===== src/rtl/ipdc_pkg.sv =====
// Shared definitions for the ipdc initiator: op-mode encodings, host FSM states,
// pixel width and the display-mode classifier.
package ipdc_pkg;

   localparam int PIX_W = 24;

   localparam logic [2:0] OP_LOAD    = 3'd0;
   localparam logic [2:0] OP_RSHIFT  = 3'd1;
   localparam logic [2:0] OP_DSHIFT  = 3'd2;
   localparam logic [2:0] OP_DEFAULT = 3'd3;
   localparam logic [2:0] OP_ZOOM    = 3'd4;
   localparam logic [2:0] OP_MEDIAN  = 3'd5;
   localparam logic [2:0] OP_YCBCR   = 3'd6;
   localparam logic [2:0] OP_RGB     = 3'd7;

   typedef enum logic [2:0] {
      ST_IDLE      = 3'd0,
      ST_ISSUE     = 3'd1,
      ST_LOAD      = 3'd2,
      ST_WAIT_DONE = 3'd3,
      ST_COLLECT   = 3'd4
   } host_state_e;

   // Display-producing ops answer with a pixel window rather than a done pulse.
   function automatic logic is_display(input logic [2:0] mode);
      logic r;
      case (mode)
         OP_RSHIFT, OP_DSHIFT, OP_DEFAULT, OP_ZOOM: r = 1'b1;
         default:                                   r = 1'b0;
      endcase
      return r;
   endfunction

endpackage


===== src/rtl/ipdc_host_watchdog.sv =====
// Idle-cycle watchdog for ipdc_host; only instantiated when IPDC_HOST_TIMEOUT_EN is defined.
module ipdc_host_watchdog
   import ipdc_pkg::*;
#(
   parameter int TIMEOUT_CYC = 1024
) (
   input  logic i_clk,
   input  logic i_rst,
   input  logic i_active,
   input  logic i_kick,
   output logic o_expire
);

   localparam int CW = $clog2(TIMEOUT_CYC + 1);

   logic [CW-1:0] cnt_q, cnt_d;

   // Expiry fires on the last idle cycle so the host leaves on that same edge.
   assign o_expire = i_active && !i_kick && (cnt_q == CW'(TIMEOUT_CYC - 1));

   always_comb begin
      cnt_d = cnt_q;
      if (!i_active || i_kick || o_expire) begin
         cnt_d = '0;
      end else begin
         cnt_d = cnt_q + CW'(1);
      end
   end

   always_ff @(posedge i_clk) begin
      if (i_rst) begin
         cnt_q <= '0;
      end else begin
         cnt_q <= cnt_d;
      end
   end

endmodule


===== src/rtl/ipdc_host.sv =====
// Initiator-side driver for ipdc: issues ops, streams image loads, collects responses.
// Optional abort watchdog enabled by defining IPDC_HOST_TIMEOUT_EN.
module ipdc_host
   import ipdc_pkg::*;
#(
   parameter int PIX_COUNT = 64,
   parameter int WIN_COUNT = 16
`ifdef IPDC_HOST_TIMEOUT_EN
   ,
   parameter int TIMEOUT_CYC = 1024
`endif
) (
   input  logic             i_clk,
   input  logic             i_rst,
   input  logic             i_cmd_valid,
   input  logic [2:0]       i_cmd_mode,
   output logic             o_cmd_ready,
   input  logic             i_pix_valid,
   input  logic [PIX_W-1:0] i_pix_data,
   output logic             o_pix_ready,
   output logic             o_op_valid,
   output logic [2:0]       o_op_mode,
   output logic             o_in_valid,
   output logic [PIX_W-1:0] o_in_data,
   input  logic             i_in_ready,
   input  logic             i_out_valid,
   input  logic [PIX_W-1:0] i_out_data,
   output logic             o_res_valid,
   output logic [PIX_W-1:0] o_res_data,
   output logic             o_res_last,
   output logic             o_done,
   output logic             o_timeout
);

   host_state_e      state_q, state_d;
   logic [2:0]       mode_q, mode_d;
   logic [6:0]       pix_cnt_q, pix_cnt_d;
   logic [4:0]       beat_cnt_q, beat_cnt_d;
   logic             res_valid_q, res_valid_d;
   logic [PIX_W-1:0] res_data_q, res_data_d;
   logic             res_last_q, res_last_d;
   logic             done_q, done_d;
   logic             timeout_q, timeout_d;
   logic             xfer_s;
   logic             expire_s;

   assign xfer_s = (state_q == ST_LOAD) && i_pix_valid && i_in_ready;

`ifdef IPDC_HOST_TIMEOUT_EN
   ipdc_host_watchdog #(
      .TIMEOUT_CYC (TIMEOUT_CYC)
   ) u_watchdog (
      .i_clk    (i_clk),
      .i_rst    (i_rst),
      .i_active ((state_q == ST_LOAD) || (state_q == ST_WAIT_DONE) || (state_q == ST_COLLECT)),
      .i_kick   (xfer_s || i_out_valid),
      .o_expire (expire_s)
   );
`else
   assign expire_s = 1'b0;
`endif

   always_comb begin
      state_d     = state_q;
      mode_d      = mode_q;
      pix_cnt_d   = pix_cnt_q;
      beat_cnt_d  = beat_cnt_q;
      res_valid_d = 1'b0;
      res_data_d  = res_data_q;
      res_last_d  = 1'b0;
      done_d      = 1'b0;
      timeout_d   = 1'b0;
      case (state_q)
         ST_IDLE: begin
            if (i_cmd_valid) begin
               mode_d  = i_cmd_mode;
               state_d = ST_ISSUE;
            end else begin
               state_d = ST_IDLE;
            end
         end
         ST_ISSUE: begin
            case (mode_q)
               OP_LOAD:                    state_d = ST_LOAD;
               OP_MEDIAN, OP_YCBCR, OP_RGB: state_d = ST_WAIT_DONE;
               default:                    state_d = is_display(mode_q) ? ST_COLLECT : ST_WAIT_DONE;
            endcase
         end
         ST_LOAD: begin
            if (xfer_s && (pix_cnt_q == 7'(PIX_COUNT - 1))) begin
               pix_cnt_d = 7'd0;
               state_d   = ST_WAIT_DONE;
            end else if (xfer_s) begin
               pix_cnt_d = pix_cnt_q + 7'd1;
            end else begin
               pix_cnt_d = pix_cnt_q;
            end
         end
         ST_WAIT_DONE: begin
            if (i_out_valid) begin
               done_d  = 1'b1;
               state_d = ST_IDLE;
            end else begin
               state_d = ST_WAIT_DONE;
            end
         end
         ST_COLLECT: begin
            if (i_out_valid) begin
               res_valid_d = 1'b1;
               res_data_d  = i_out_data;
               if (beat_cnt_q == 5'(WIN_COUNT - 1)) begin
                  res_last_d = 1'b1;
                  done_d     = 1'b1;
                  beat_cnt_d = 5'd0;
                  state_d    = ST_IDLE;
               end else begin
                  beat_cnt_d = beat_cnt_q + 5'd1;
               end
            end else begin
               state_d = ST_COLLECT;
            end
         end
         default: state_d = ST_IDLE;
      endcase
      // An abort discards any partial load or window without a done pulse.
      if (expire_s) begin
         timeout_d   = 1'b1;
         pix_cnt_d   = 7'd0;
         beat_cnt_d  = 5'd0;
         res_valid_d = 1'b0;
         res_last_d  = 1'b0;
         done_d      = 1'b0;
         state_d     = ST_IDLE;
      end else begin
         timeout_d = 1'b0;
      end
   end

   always_ff @(posedge i_clk) begin
      if (i_rst) begin
         state_q     <= ST_IDLE;
         mode_q      <= 3'd0;
         pix_cnt_q   <= 7'd0;
         beat_cnt_q  <= 5'd0;
         res_valid_q <= 1'b0;
         res_data_q  <= '0;
         res_last_q  <= 1'b0;
         done_q      <= 1'b0;
         timeout_q   <= 1'b0;
      end else begin
         state_q     <= state_d;
         mode_q      <= mode_d;
         pix_cnt_q   <= pix_cnt_d;
         beat_cnt_q  <= beat_cnt_d;
         res_valid_q <= res_valid_d;
         res_data_q  <= res_data_d;
         res_last_q  <= res_last_d;
         done_q      <= done_d;
         timeout_q   <= timeout_d;
      end
   end

   assign o_cmd_ready = (state_q == ST_IDLE);
   assign o_op_valid  = (state_q == ST_ISSUE);
   assign o_op_mode   = (state_q == ST_ISSUE) ? mode_q : 3'd0;
   assign o_in_valid  = (state_q == ST_LOAD) && i_pix_valid;
   assign o_in_data   = (state_q == ST_LOAD) ? i_pix_data : '0;
   assign o_pix_ready = (state_q == ST_LOAD) && i_in_ready;
   assign o_res_valid = res_valid_q;
   assign o_res_data  = res_data_q;
   assign o_res_last  = res_last_q;
   assign o_done      = done_q;
   assign o_timeout   = timeout_q;

endmodule


===== config.mk =====
export PLATFORM = asap7
export DESIGN_NAME = ipdc_host
export DESIGN_NICKNAME = d
export VERILOG_FILES = /design/src/rtl/ipdc_pkg.sv /design/src/rtl/ipdc_host_watchdog.sv /design/src/rtl/ipdc_host.sv
export SDC_FILE = /design/constraint.sdc
export NUM_CORES = 1
export LEC_CHECK = 0
export ABC_CLOCK_PERIOD_IN_PS = 1060
export BUFFER_PORTS_ARGS = -buffer_cell BUFx4_ASAP7_75t_R
export CORE_ASPECT_RATIO = 1.2
export CORE_MARGIN = 1
export CORE_UTILIZATION = 53
export CORNER = WC
export DETAILED_ROUTE_END_ITERATION = 8
export GPL_TIMING_DRIVEN = 0
export PLACE_DENSITY_LB_ADDON = 0.12
export RECOVER_POWER = 25
export SLEW_MARGIN = 20
export SYNTH_ARGS = -nofsm -noshare
export SYNTH_HDL_FRONTEND = slang
export SYNTH_SLANG_ARGS = --single-unit
export TNS_END_PERCENT = 1

===== constraint.sdc =====
# times in ps, capacitances in fF
create_clock -name i_clk -period 1060 [get_ports i_clk]
set_input_delay 53 -clock i_clk [delete_from_list [all_inputs] [get_ports i_clk]]
set_output_delay 53 -clock i_clk [all_outputs]
set_load 5 [all_outputs]

===== asap7_excerpts/config.mk =====
# Excerpt of asap7/config.mk
# A value set with ?= is a default, which the design's own settings replace.
export DONT_USE_CELLS          = *x1p*_ASAP7* *xp*_ASAP7*
export DONT_USE_CELLS          += SDF* ICG*
export IO_PLACER_H             ?= M4
export IO_PLACER_V             ?= M5
export MIN_ROUTING_LAYER       ?= M2
export MIN_CLK_ROUTING_LAYER   ?= M4
export MAX_ROUTING_LAYER       ?= M7

===== asap7_excerpts/tech.lef =====
# Excerpt of asap7/lef/asap7_tech_1x_201209.lef
LAYER M2
  TYPE ROUTING ;
  DIRECTION HORIZONTAL ;
  WIDTH 0.018 ;
  PITCH 0.045 0.036 ;
END M2
LAYER M3
  TYPE ROUTING ;
  DIRECTION VERTICAL ;
  PITCH 0.036 ;
  WIDTH 0.018 ;
END M3
LAYER M4
  TYPE ROUTING ;
  DIRECTION HORIZONTAL ;
  PITCH 0.048 ;
  WIDTH 0.024 ;
END M4
LAYER M5
  TYPE ROUTING ;
  DIRECTION VERTICAL ;
  PITCH 0.048 ;
  WIDTH 0.024 ;
END M5
LAYER M6
  TYPE ROUTING ;
  DIRECTION HORIZONTAL ;
  PITCH 0.064 ;
  WIDTH 0.032 ;
END M6
LAYER M7
  TYPE ROUTING ;
  DIRECTION VERTICAL ;
  PITCH 0.064 ;
  WIDTH 0.032 ;
  TYPE ROUTING ;
  DIRECTION VERTICAL ;
END M7
# Excerpt of asap7/lef/asap7sc7p5t_28_R_1x_220121a.lef
SITE asap7sc7p5t
  CLASS CORE ;
  SIZE 0.054 BY 0.270 ;
END asap7sc7p5t

===== asap7_excerpts/setRC.tcl =====
# Excerpt of asap7/setRC.tcl
# Resistance in kohm and capacitance in fF, per um of wire. Final timing uses extracted values instead.
set_layer_rc -layer M2 -resistance 4.62311E-02 -capacitance 1.84542E-01
set_layer_rc -layer M3 -resistance 3.63251E-02 -capacitance 1.53955E-01
set_layer_rc -layer M4 -resistance 2.03083E-02 -capacitance 1.89434E-01
set_layer_rc -layer M5 -resistance 1.93005E-02 -capacitance 1.71593E-01
set_layer_rc -layer M6 -resistance 1.18619E-02 -capacitance 1.76146E-01
set_layer_rc -layer M7 -resistance 1.25311E-02 -capacitance 1.47030E-01
set_wire_rc -signal -resistance 3.23151E-02 -capacitance 1.73323E-01
set_wire_rc -clock -resistance 5.13971E-02 -capacitance 1.44549E-01

===== asap7_excerpts/cells.lib =====
/* An excerpt, not the whole library; the values are those that the flow read. It holds, for a
   selection of cell families, the type with the most instances after synthesis (run 1). Some cells
   of the worst setup path after synthesis (run 1) are included. Delay tables are given for some
   arcs of that path. Of an arc's conditions, only those that set its delay on the path are kept.
   All files have the units and conditions of the first. Everything else is left out. */
/* asap7/lib/NLDM/asap7sc7p5t_INVBUF_RVT_SS_nldm_220122.lib.gz */
library (asap7sc7p5t_INVBUF_RVT_SS_nldm_211120) {
  delay_model : table_lookup;
  capacitive_load_unit (1,ff);
  leakage_power_unit : "1pW";
  time_unit : "1ps";
  voltage_unit : "1V";
  input_threshold_pct_fall : 50;
  input_threshold_pct_rise : 50;
  nom_temperature : 100;
  nom_voltage : 0.63;
  output_threshold_pct_fall : 50;
  output_threshold_pct_rise : 50;
  slew_lower_threshold_pct_fall : 10;
  slew_lower_threshold_pct_rise : 10;
  slew_upper_threshold_pct_fall : 90;
  slew_upper_threshold_pct_rise : 90;
  operating_conditions (PVT_0P63V_100C) {
    process : 1;
    temperature : 100;
    voltage : 0.63;
  }
  lu_table_template (delay_template_7x7_x1) {
    variable_1 : input_net_transition;
    variable_2 : total_output_net_capacitance;
  }
  cell (BUFx6f_ASAP7_75t_R) {
    area : 0.1458;
    pin (Y) {
      direction : output;
      function : "A";
      timing () {
        related_pin : "A";
        timing_sense : positive_unate;
        timing_type : combinational;
        cell_fall (delay_template_7x7_x1) {
          index_1 ("5, 10, 20, 40, 80, 160, 320");
          index_2 ("2.88, 5.76, 11.52, 23.04, 46.08, 92.16, 184.32");
          values ( \
            "23.4347, 26.8166, 32.4494, 42.4492, 61.4884, 99.0754, 174.014", \
            "25.3251, 28.6431, 34.2268, 44.2316, 63.2571, 100.827, 175.808", \
            "28.8082, 32.1925, 37.8381, 47.8333, 66.8814, 104.484, 179.415", \
            "35.6888, 39.0962, 44.7122, 54.6717, 73.7153, 111.175, 186.126", \
            "45.8207, 49.4843, 55.4354, 65.6246, 84.6795, 122.125, 197.015", \
            "59.1864, 63.2342, 69.599, 80.1976, 99.4632, 136.81, 211.456", \
            "76.2117, 80.7925, 87.8708, 99.0524, 118.571, 156.154, 230.7" \
          );
        }
      }
    }
    pin (A) {
      direction : input;
      capacitance : 1.11924;
    }
  }
  cell (INVx1_ASAP7_75t_R) {
    area : 0.04374;
    leakage_power () {
      value : 707.158;
    }
    pin (Y) {
      direction : output;
      function : "!A";
    }
    pin (A) {
      direction : input;
      capacitance : 0.578766;
    }
  }
  cell (INVx3_ASAP7_75t_R) {
    area : 0.0729;
    pin (Y) {
      direction : output;
      function : "!A";
      timing () {
        related_pin : "A";
        timing_sense : negative_unate;
        timing_type : combinational;
        cell_fall (delay_template_7x7_x1) {
          index_1 ("5, 10, 20, 40, 80, 160, 320");
          index_2 ("1.44, 2.88, 5.76, 11.52, 23.04, 46.08, 92.16");
          values ( \
            "6.6227, 9.01092, 13.7301, 23.0647, 41.7038, 78.8235, 153.192", \
            "8.48408, 10.7849, 15.5199, 24.868, 43.4394, 80.6075, 154.987", \
            "11.2209, 14.3869, 19.3142, 28.6378, 47.1749, 84.3335, 158.761", \
            "14.9617, 19.5175, 26.2252, 36.3408, 54.9979, 92.0915, 166.119", \
            "19.9924, 26.2912, 36.0137, 49.9321, 70.5074, 107.595, 181.751", \
            "26.8484, 35.6306, 49.2485, 68.9588, 97.2567, 138.824, 212.603", \
            "35.8842, 48.1267, 66.9776, 94.812, 134.175, 191.672, 275.878" \
          );
        }
      }
    }
    pin (A) {
      direction : input;
      capacitance : 1.64217;
    }
  }
}
/* asap7/lib/NLDM/asap7sc7p5t_OA_RVT_SS_nldm_211120.lib.gz */
library (asap7sc7p5t_OA_RVT_SS_nldm_211120) {
  lu_table_template (delay_template_7x7_x1) {
    variable_1 : input_net_transition;
    variable_2 : total_output_net_capacitance;
  }
  cell (OA211x2_ASAP7_75t_R) {
    area : 0.11664;
    leakage_power () {
      value : 2244.72;
    }
    pin (Y) {
      direction : output;
      function : "(A1 * B * C) + (A2 * B * C)";
      timing () {
        related_pin : "B";
        timing_sense : positive_unate;
        timing_type : combinational;
        when : "(A1 * A2 * C)";
        cell_fall (delay_template_7x7_x1) {
          index_1 ("5, 10, 20, 40, 80, 160, 320");
          index_2 ("1.44, 2.88, 5.76, 11.52, 23.04, 46.08, 92.16");
          values ( \
            "52.6754, 58.8834, 68.6641, 84.8274, 114.046, 170.411, 282.341", \
            "54.3689, 60.5942, 70.3764, 86.6268, 115.854, 172.225, 284.156", \
            "57.5715, 63.7942, 73.5612, 89.8033, 119.07, 175.448, 287.356", \
            "64.5959, 70.8144, 80.6286, 96.8584, 126.142, 182.533, 294.458", \
            "79.7972, 85.8514, 95.6142, 111.83, 141.093, 197.478, 309.389", \
            "105.545, 112.206, 122.343, 138.857, 168.102, 224.511, 336.308", \
            "141.372, 148.87, 160.256, 177.742, 207.79, 264.297, 376.009" \
          );
        }
      }
    }
    pin (A1) {
      direction : input;
      capacitance : 0.452518;
    }
    pin (A2) {
      direction : input;
      capacitance : 0.481403;
    }
    pin (B) {
      direction : input;
      capacitance : 0.364942;
    }
    pin (C) {
      direction : input;
      capacitance : 0.375156;
    }
  }
}
/* asap7/lib/NLDM/asap7sc7p5t_SEQ_RVT_SS_nldm_220123.lib */
library (asap7sc7p5t_SEQ_RVT_SS_nldm_220123) {
  cell (DFFHQNx1_ASAP7_75t_R) {
    area : 0.2916;
    leakage_power () {
      value : 3148.24;
    }
    pin (QN) {
      direction : output;
      function : "IQN";
    }
    pin (CLK) {
      direction : input;
      capacitance : 0.446638;
    }
    pin (D) {
      direction : input;
      capacitance : 0.524726;
    }
    ff (IQN,IQNN) {
      clocked_on : "CLK";
      next_state : "!D";
    }
  }
}
/* asap7/lib/NLDM/asap7sc7p5t_SIMPLE_RVT_SS_nldm_211120.lib.gz */
library (asap7sc7p5t_SIMPLE_RVT_SS_nldm_211120) {
  cell (AND2x2_ASAP7_75t_R) {
    area : 0.08748;
    leakage_power () {
      value : 2258.46;
    }
    pin (Y) {
      direction : output;
      function : "(A * B)";
    }
    pin (A) {
      direction : input;
      capacitance : 0.447496;
    }
    pin (B) {
      direction : input;
      capacitance : 0.490388;
    }
  }
}

== The excerpt's cells in the synthesized netlist (run 1) ==
{| class="wikitable"
|+ Instances and area
! cell type !! count !! area (µm²)
|-
| DFFHQNx1 || 45 || 13.122
|-
| INVx1 || 35 || 1.531
|-
| OA211x2 || 31 || 3.616
|-
| AND2x2 || 31 || 2.712
|-
| BUFx6f || 18 || 2.624
|-
| INVx3 || 1 || 0.073
|-
| other types (25) || 110 || 11.022
|-
| all cells || 271 || 34.700
|}

== Slew, load and delay along the worst setup path after synthesis (run 1) ==
Ideal clock, no wire load.

* Path kind: register to register
* Launch clock arrival: 0.0 ps

{| class="wikitable"
|+ Arc by arc
! cell type !! arc !! edge in and out !! input slew (ps) !! output load (fF) !! cell delay (ps)
|-
| DFFHQNx1 || CLK to QN || rise to rise || 0.0 || 4.54 || 99.4
|-
| INVx3 || A to Y || rise to fall || 81.0 || 3.22 || 27.6
|-
| OR3x1 || B to Y || fall to fall || 29.7 || 1.12 || 50.8
|-
| BUFx6f || A to Y || fall to fall || 22.9 || 8.23 || 35.6
|-
| BUFx12f || A to Y || fall to fall || 21.2 || 5.77 || 29.5
|-
| OR2x2 || B to Y || fall to fall || 12.9 || 0.36 || 32.9
|-
| OA211x2 || B to Y || fall to fall || 12.2 || 1.12 || 53.7
|-
| BUFx6f || A to Y || fall to fall || 22.9 || 0.52 || 27.0
|}

* Arrival: 356.4 ps
* Data required time: 1,052.1 ps
* Setup slack: 695.7 ps

==> reports/results.tsv, run 1 <==
stage	metric	value	unit
floorplanning	die_w	9.39	µm
route	wl_m2	223	µm
global_routing	grt_pass1_wl	1.14	mm
floorplanning	rows	32	
route	routed_via_density	5.69	
floorplanning	start_util	0.547	
timing	worstMarginPinSlew	91.3	ps
power	p_leak	918	nW
timing	tns	0	ps
worst_setup_path	cp.arrival	465	ps
power	ir_drop	0.828	mV
place	place_congestion	0.583	
clock_network	cts_tree	built	
power	clock_power_share	0.141	
synth	synthTopCellsByArea	DFFHQNx1, OA211x2, AND2x2	
worst_setup_path	max_stage_delay	121	ps
timing	hold_ws	7.64	ps
worst_setup_path	path_class	reg2out	
synth	synthCells	271	
place	place_ws	643	ps
route	drtPass1Iterations	3	
status	outcome	complete, no violations	
cells_and_area	area_delta_synth_final	40.9	%
synth	syn_nets	328	
flow_run	maxCapViolations	0	
clock_network	clockBufferDepth	2	
synth	synth_comb_area_leader	simple AND/OR/NAND/NOR gates	
cells_and_area	final_common_cell	BUFx4	
timing	fin_crit_sh	0.488	
clock_network	clock_latency	81	ps
synth	syn_area_per_cell	0.128	µm²
power	p_comb_frac	0.479	
power	p_seq_frac	0.380	
timing	hold_viol	0	
cells_and_area	final_cell_mix	BUFx4, DFFHQNx1, INVx1	
floorplanning	core_area	63.5	µm²
timing	drv_slew	0	
timing	grt_setup_unrepaired	no	
route	drtIter0Drc	58	
timing	finalCriticalPeriod	518	ps
synth	synth_xor_area_frac	0.0231	
cells_and_area	final_util	0.771	
worst_setup_path	crit_fanout	10	
route	vias	2607	
worst_setup_path	path_cells	NAND2x1, NOR2x1, BUFx2, AND2x2, BUFx4	
synth	synth_top_cell_area_share	0.378	
route	wl_per_cell	1.51	µm
power	swShare	0.338	
cells_and_area	fill_cells	330	
synth	synthesis.area	34.7	µm²
cells_and_area	instances_no_fill	458	
worst_setup_path	crit_slowest_cell	DFFHQNx1	
worst_setup_path	worstPathRequired	1007	ps
power	pwr_density_cell	2640	mW/mm²
synth	yosysSeqAreaShare	0.378	
timing	fmax	1.93	GHz
power	p_int	84.5	µW
global_routing	grtUsageTotal	0.0850	
synth	yosysTopAreaCell	DFFHQNx1	
power	p_sw	43.5	µW
clock_network	ctsRootBufferMaster	BUFx2	
clock_network	cts_buffers	5	
timing	setup_viol	0	
clock_network	ctsHoldBuffers	1	
synth	yosysUniqueCellTypes	31	
place	dp_cells	449	
global_routing	grt_pass1_vias	2667	
clock_network	h-tree-depth	2	
worst_setup_path	end_kind	output port	
timing	slew_headroom	0.715	
clock_network	clk_pin_slew_worst_paths	58	ps
route	postRouteAntennaNets	0	
cells_and_area	drive_gt1_frac	0.685	
synth	synth_compound_area_frac	0.145	
route	wl_m3	338	µm
synth	yosysWarnings	1	
route	dr_wl_m4	58	µm
clock_network	postCtsSetupRepairBufs	0	
place	hpwl	579	µm
route	drcViolationCount	0	
timing	worst_slack	542	ps
floorplanning	fp.dieH	10.9	µm
floorplanning	fp.dieArea	102	µm²
clock_network	cts.sinks	45	
floorplanning	io_pins	116	
global_routing	grt_max_degree	14	
worst_setup_path	cp-start-kind	flip-flop	
route	drt_wl_total	693	µm
worst_hold_path	hp-class	in2reg	
synth	synth_simple_gate_area_frac	0.258	
timing	finalClockSkew	8.07	ps
synth	synth_seq_cells	45	
cells_and_area	antennaDiodeCount	0	
cells_and_area	fin_nets	450	
synth	synth_fa_ha_area_frac	0	
place	io_buffers	114	
synth	synth_flop_cell	DFFHQNx1	
synth	async_flop_share	0	
global_routing	grt_overflow_total	0	
clock_network	cts.repair.resized	0	
## flip-flops by register name, summed over array words and instances (netlist names)
register     flops
o_done           1
o_res_valid      1
o_res_last       1
mode_q           3
state_q          3
pix_cnt_q        7
o_res_data      24
beat_cnt_q       5
## power groups by stage
stage	logic (mW)	registers (mW)	clock network (mW)
finish	0.0618	0.0490	0.0181
global route	0.0640	0.0493	0.0198
CTS	0.0622	0.0491	0.0187
detailed placement	0.0619	0.0509	0
global placement	0.0614	0.0508	0
floorplan	0.0433	0.0506	0
## critical path: cells and delay by family, from the launching register on
family        cells  cell delay (ps)
buf+inv           2              108
simple gates      3              154
flops             1              121
## cell usage after synthesis (3+ instances only)
| master | count |
|---|---|
| DFFHQNx1 | 45 |
| INVx1 | 35 |
| AND2x2 | 31 |
| OA211x2 | 31 |
| BUFx2 | 24 |
| OR2x2 | 19 |
| BUFx6f | 18 |
| AND3x1 | 10 |
| NAND2x1 | 8 |
| OR2x4 | 8 |
| OR3x1 | 6 |
| NOR2x1 | 5 |
| OAI21x1 | 4 |
| AOI211x1 | 3 |
| XOR2x2 | 3 |
## stage by stage
| step | instance area [µm²] | total power, mW |
|---|---|---|
| 4_1_cts | 48.9 | 0.130 |
| 5_1_grt | 48.9 | 0.133 |
| 3_5_place_dp | 48.2 | 0.113 |
| 2_1_floorplan | 34.7 | 0.0939 |
| 6_report | 48.9 | 0.129 |
| 3_3_place_gp | 48.2 | 0.112 |
## final cells by class
| class | count | area [µm²] | area share |
|---|---|---|---|
| buffer | 46 | 5.16 | 0.106 |
| timing repair buffer | 115 | 11.7 | 0.239 |
| clock buffer | 7 | 0.554 | 0.0113 |
| inverter | 36 | 1.60 | 0.0328 |
| multi-input combinational | 143 | 14.8 | 0.302 |
| tap | 64 | 1.87 | 0.0382 |
| clock inverter | 1 | 0.0729 | 0.00149 |
| tie | 1 | 0.0437 | 0.000894 |
| sequential | 45 | 13.1 | 0.268 |
## path summary, 6_finish.rpt
path                                 endpoint  slack (ps)          from  cells after the start
worst min-delay path               state_q[0]           8         i_rst                      3
worst max register to register  o_res_data[6]         668    state_q[2]                      7
worst min register to register   pix_cnt_q[6]          88  pix_cnt_q[6]                      2
worst max-delay path             o_in_data[3]         542    state_q[0]                      5
## metal layers
| metal | global-route usage | up-vias | part of all wire |
|---|---|---|---|
| M1 | - | 1084 | - |
| M2 | 0.153 | 1264 | 0.32 |
| M3 | 0.176 | 163 | 0.49 |
| M4 | 0.0326 | 96 | 0.084 |
| M5 | 0.0535 | 0 | 0.11 |
| M6 | 0 | 0 | 0 |
| M7 | 0 | - | 0 |
## kinds of logic after synthesis
logic type / after synthesis
other: 1
xor gates and xnor gates: 5
and+or+nand+nor: 96
AOI/OAI and AO/OA: 42
DFF: 45
buffers and inverters: 82
(Power assumes the default switching activity.)
==> run 2: changes to the inputs <==
- ABC_AREA: default -> 1
- ABC_CLOCK_PERIOD_IN_PS: 1060 -> 499
- CORE_UTILIZATION: 53 -> 49
- clock period: 1060 -> 499 ps (I/O delays scaled with it)
==> run 2 against run 1 <==
- utilization shrank 0.85 points
- area after synthesis fell by 5.0%
- critical path depth down 1
- highest routed layer unchanged
==> reports/results.tsv, run 2 <==
stage	metric	value	unit	change
status	outcome	complete, no violations		
timing	hold_viol	0		unchanged
synth	async_flop_share	0		unchanged
floorplanning	core_area	64.4	µm²	+1.5%
global_routing	grt_overflow_total	0		unchanged
synth	synth_seq_cells	45		unchanged
floorplanning	io_pins	116		unchanged
timing	fmax	2.11	GHz	
floorplanning	die_w	9.49	µm	+1.1%
power	p_total	288	µW	+120%
timing	setup_viol	0		unchanged
cells_and_area	drive_gt1_frac	0.589		-0.0968
timing	finalCriticalPeriod	473	ps	
timing	tns	0	ps	unchanged
timing	fin_crit_sh	0.949		
worst_setup_path	rr_worst_depth	5		-2
route	postRouteAntennaNets	0		unchanged
worst_hold_path	hold_path_depth	5		+2
global_routing	grt_max_degree	15		+1
synth	synthCells	268		-1.1%
synth	synth_top_cell_area_share	0.398		+0.0201
cells_and_area	largest_reg_flops	24		unchanged
route	vias	2716		+4.2%
worst_hold_path	hp-class	in2reg		
synth	synth_flop_cell	DFFHQNx1		
floorplanning	rows	32		unchanged
cells_and_area	final_cell_mix	BUFx4, OA21x2, BUFx2		
clock_network	cts_buffers	5		unchanged
floorplanning	start_util	0.512		-0.0351
worst_setup_path	cp.arrival	449	ps	-16 ps
cells_and_area	final_util	0.762		-0.00845
worst_setup_path	worstSetupStartpoint	state_q[1]		
synth	syn_area_per_cell	0.123	µm²	-4.0%
worst_setup_path	path_class	reg2out		
synth	yosysSeqAreaShare	0.398		+0.0201
synth	synth.most_common_cell	OA21x2		
timing	drv_slew	0		unchanged
synth	synth_top_cells_by_count	OA21x2, DFFHQNx1, INVx1		
route	drtIter0Drc	23		-60%
place	io_buffers	113		-0.88%
worst_setup_path	r2r_end	o_res_data[6]		
clock_network	clockBufferDepth	2		unchanged
clock_network	cts.sinks	45		unchanged
global_routing	grt_pass1_wl	1.16	mm	+2.4%
flow_run	maxCapViolations	0		unchanged
clock_network	ctsHoldBuffers	20		+19
timing	worstMarginPinSlew	114	ps	+22.6 ps
power	p_leak	786	nW	-14%
clock_network	cts_tree	built		
cells_and_area	area_delta_synth_final	48.9	%	
worst_setup_path	worstPathRequired	474	ps	-533 ps
timing	finalClockSkew	10.4	ps	+2.35 ps
synth	synthesis.area	33.0	µm²	-5.0%
power	ir_drop	1.60	mV	+94%
clock_network	cts.repair.resized	0		unchanged
worst_setup_path	crit_fanout	10		unchanged
route	drtPass1Iterations	2		-1
route	drt_wl_total	731	µm	+5.5%
cells_and_area	regArea	13.1	µm²	unchanged
timing	grt_setup_unrepaired	no		
clock_network	clock_latency	85	ps	+4 ps
cells_and_area	fill_cells	338		+2.4%
route	wl_per_cell	1.52	µm	+0.23%
timing	slew_headroom	0.644		-0.0707
synth	yosysWarnings	1		unchanged
global_routing	grtUsageTotal	0.0861		+0.00109
clock_network	clk_pin_slew_worst_paths	62	ps	+5 ps
cells_and_area	antennaDiodeCount	0		unchanged
global_routing	grt_pass1_vias	2754		+3.3%
place	place_congestion	0.537		-7.9%
synth	yosysUniqueCellTypes	32		+3.2%
cells_and_area	multi_input_area	15.9	µm²	+7.6%
power	pwr_density_cell	5880	mW/mm²	+120%
synth	yosysTopAreaCell	DFFHQNx1		
worst_setup_path	cp-start-kind	flip-flop		
worst_setup_path	r2r_setup_slack	131	ps	-537 ps
route	drcViolationCount	0		unchanged
cells_and_area	fin_nets	474		+5.3%
clock_network	postCtsSetupRepairBufs	0		unchanged
worst_setup_path	critPathCapture	o_in_data[19]		
worst_setup_path	reg2reg_from	state_q[1]		
clock_network	ctsRootBufferMaster	BUFx2		
cells_and_area	final_common_cell	BUFx4		
floorplanning	fp.dieArea	104	µm²	+2.2%
synth	synthTopCellsByArea	DFFHQNx1, OA21x2, AND3x1		
floorplanning	fp.dieH	11.0	µm	+1.1%
route	routed_via_density	5.63		-1.0%
clock_network	h-tree-depth	2		unchanged
synth	syn_nets	325		-0.91%
place	hpwl	564	µm	-2.6%
worst_setup_path	end_kind	output port		
==> run 2: cell types whose count changed after synthesis, moves of 8 or more <==
cell / change
OA21x2: +51
BUFx2: -10
OR2x2: -17
OR2x4: -8
NOR2x1: +11
AND2x2: -26
INVx1: +10
BUFx6f: -15
AND3x1: +23
OA211x2: -28
==> run 2: layout make-up <==
class / count / share of cell area
Timing Repair Buffer: 142 / 0.278
Clock buffer: 6 / 0.00891
Clock inverter: 2 / 0.00357
Multi-Input combinational cell: 154 / 0.324
Sequential cell: 45 / 0.267
Tap cell: 64 / 0.0380
Tie cell: 1 / 0.000891
Inverter: 48 / 0.0443
Buffer: 20 / 0.0351
==> run 2: layer usage <==
metal / track usage / wire length (µm)
M2: 0.154 / 236
M4: 0.0434 / 86
M3: 0.180 / 351
M6: 0 / 0
M5: 0.0448 / 56
M7: 0 / 0
==> run 2: critical path, cell delays in order (launching register included) <==
cell	delay, ps
DFFHQNx1	129
NOR2x1	75
BUFx2	70
AND3x1	46
BUFx4	44
==> run 2: logic make-up after synthesis <==
kind of cell | after synthesis | synth area share
AOI/OAI and AO/OA | 70 | 0.224
xor gates and xnor gates | 3 | 0.0146
buffers and inverters | 68 | 0.118
DFF | 45 | 0.398
other | 1 | 0.00133
and+or+nand+nor | 81 | 0.243
==> run 2: worst min path at each step <==
stage                  startpoint       endpoint
finish                i_out_valid     state_q[2]
global route                i_rst   pix_cnt_q[1]
CTS                 i_out_data[2]  o_res_data[2]
detailed placement          i_rst  beat_cnt_q[3]
global placement            i_rst  beat_cnt_q[3]
floorplan             i_out_valid     state_q[2]
==> run 2: power by group <==
part	leakage [nW]	internal (mW)	total (mW)	switching (mW)
sequential	115	0.101	0.107	0.00563
clock	8.49	0.0115	0.0391	0.0276
combinational	662	0.0669	0.143	0.0751
==> run 2: metrics by stage <==
stage / instances / hold slack [ps] / setup slack (ps) / instance area, µm²
2_1_floorplan: 268 / 47.9 / 160 / 33.0
3_3_place_gp: 445 / 63.4 / 133 / 46.3
3_5_place_dp: 445 / 65.4 / 127 / 46.3
4_1_cts: 473 / 0.568 / 23.7 / 48.4
5_1_grt: 482 / 11.7 / 4.68 / 49.1
6_report: 482 / 13.4 / 25.5 / 49.1
==> run 3: changes to the inputs <==
- RECOVER_POWER: 25 -> 100
==> run 3 against run 2 <==
- final area down 1.1%
- die area did not move
- critical endpoint unchanged
- critical path depth grew 1
- combinational power barely moved
- sequential share of layout area up 0.30 points
- non-clock buffer count unchanged
==> reports/results.tsv, run 3 (same netlist as run 2, synthesis figures left out) <==
stage	metric	value	unit	change
route	routed_via_density	5.64		about the same
cells_and_area	drive_gt1_frac	0.577		-0.0120
power	pwr_density_cell	5890	mW/mm²	+0.23%
timing	finalCriticalPeriod	471	ps	-2.22 ps
clock_network	clk_pin_slew_worst_paths	62	ps	about the same
clock_network	cts.sinks	45		unchanged
global_routing	grt_use_m3	0.180		unchanged
cells_and_area	final_cell_mix	BUFx4, BUFx2, OA21x2		
place	io_buffers	113		unchanged
timing	finalClockSkew	10.5	ps	+0.0750 ps
clock_network	postCtsSetupRepairBufs	0		unchanged
power	p_leak	770	nW	-2.0%
worst_setup_path	crit_fanout	10		unchanged
route	postRouteAntennaNets	0		unchanged
route	vias	2718		+0.074%
route	wl_per_cell	1.52	µm	+0.55%
global_routing	m2_usage	0.154		unchanged
cells_and_area	antennaDiodeCount	0		unchanged
floorplanning	die_w	9.49	µm	unchanged
worst_setup_path	end_kind	output port		
cells_and_area	final_util	0.754		-0.00838
floorplanning	rows	32		unchanged
route	drt_wl_total	735	µm	+0.55%
worst_setup_path	cp-start-kind	flip-flop		
global_routing	grt_max_degree	15		unchanged
floorplanning	fp.dieH	11.0	µm	unchanged
clock_network	ctsRootBufferMaster	BUFx2		
route	drcViolationCount	0		unchanged
worst_setup_path	crit_buf_inv	3		+1
clock_network	cts.repair.resized	0		unchanged
global_routing	grtUsageTotal	0.0861		unchanged
clock_network	clockBufferDepth	2		unchanged
cells_and_area	fin_area	48.5	µm²	-1.1%
clock_network	cts_tree	built		
clock_network	cts_buffers	5		unchanged
timing	hold_viol	0		unchanged
route	drtIter0Drc	30		+30%
timing	worstMarginPinSlew	124	ps	+10.3 ps
timing	tns	0	ps	unchanged
status	outcome	complete, no violations		
floorplanning	start_util	0.512		unchanged
place	dp_cells	445		unchanged
timing	slew_headroom	0.612		-0.0322
timing	drv_slew	0		unchanged
timing	fmax	2.12	GHz	+0.47%
cells_and_area	fill_cells	346		+2.4%
cells_and_area	largest_reg_flops	24		unchanged
worst_setup_path	path_delay_family	buffers and inverters		
clock_network	ctsHoldBuffers	20		unchanged
power	ir_drop	1.54	mV	-3.8%
global_routing	gr-usage-m4	0.0434		unchanged
floorplanning	io_pins	116		unchanged
cells_and_area	fin_nets	474		unchanged
clock_network	clock_latency	85	ps	about the same
worst_setup_path	path_class	reg2out		
global_routing	grt_pass1_wl	1.16	mm	unchanged
global_routing	grt_pass1_vias	2754		unchanged
flow_run	maxCapViolations	0		unchanged
worst_hold_path	hp-class	in2reg		
place	hpwl	564	µm	unchanged
floorplanning	fp.dieArea	104	µm²	unchanged
worst_setup_path	path_cells	INVx2, NOR2x1, BUFx2, AND3x1, BUFx4		
worst_setup_path	max_stage_delay	108	ps	-21 ps
timing	grt_setup_unrepaired	no		
floorplanning	core_area	64.4	µm²	unchanged
cells_and_area	instances_no_fill	482		unchanged
worst_setup_path	worstPathRequired	474	ps	about the same
cells_and_area	final_common_cell	BUFx4		
place	place_congestion	0.537		unchanged
global_routing	top_usage_layer	M3		
timing	fin_crit_sh	0.944		-0.00444
timing	setup_viol	0		unchanged
worst_setup_path	cp.arrival	446	ps	-2 ps
worst_setup_path	crit_slowest_cell	DFFHQNx1		
global_routing	grt_overflow_total	0		unchanged
cells_and_area	area_delta_synth_final	47.3	%	
route	drtPass1Iterations	2		unchanged
timing	worst_slack	27.7	ps	+2.22 ps
place	place_ws	127	ps	unchanged
place	dpl_cell_area	46.3	µm²	unchanged
clock_network	h-tree-depth	2		unchanged
[run 3: final cells by class]
type                       instances  area, µm²  area share
clock buffer                       6      0.437     0.00901
tap                               64       1.87      0.0385
tie                                1     0.0437    0.000901
inverter                          48       2.11      0.0436
sequential                        45       13.1       0.270
buffer                            20       1.55      0.0318
timing repair buffer             142       13.6       0.281
clock inverter                     2      0.175     0.00360
multi-input combinational        154       15.6       0.321
[run 3: worst register-to-register path: cells and delay by family (launching register included)]
family / cells / stage delay, ps
buf+inv: 3 / 182
simple gates: 2 / 91
flops: 1 / 110
compound gates: 1 / 42
[run 3: report_power, final]
part | total (mW) | internal [mW] | switching, mW
registers | 0.106 | 0.101 | 0.00530
logic | 0.141 | 0.0656 | 0.0743
clock network | 0.0391 | 0.0115 | 0.0276
total | 0.286 | 0.178 | 0.107
[run 3: path summary, 6_finish.rpt]
check,from,endpoint,slack (ps),cells past startpoint
worst max-delay path,state_q[2],o_in_data[19],28,5
worst min-delay path,i_out_valid,state_q[2],12,5
worst max register to register,state_q[2],o_res_data[6],54,6
worst min register to register,pix_cnt_q[6],pix_cnt_q[6],78,1
[run 3: routing by layer]
metal	vias up	wire length (µm)
M1	1151	-
M2	1346	243
M3	158	352
M4	63	82
M5	0	57
M6	0	0
M7	-	0
[run 3: through the flow]
step	total power [mW]	hold slack, ps
2_1_floorplan	0.207	47.9
6_report	0.286	11.6
5_1_grt	0.295	11.1
3_5_place_dp	0.251	65.4
3_3_place_gp	0.249	63.4
4_1_cts	0.288	0.568
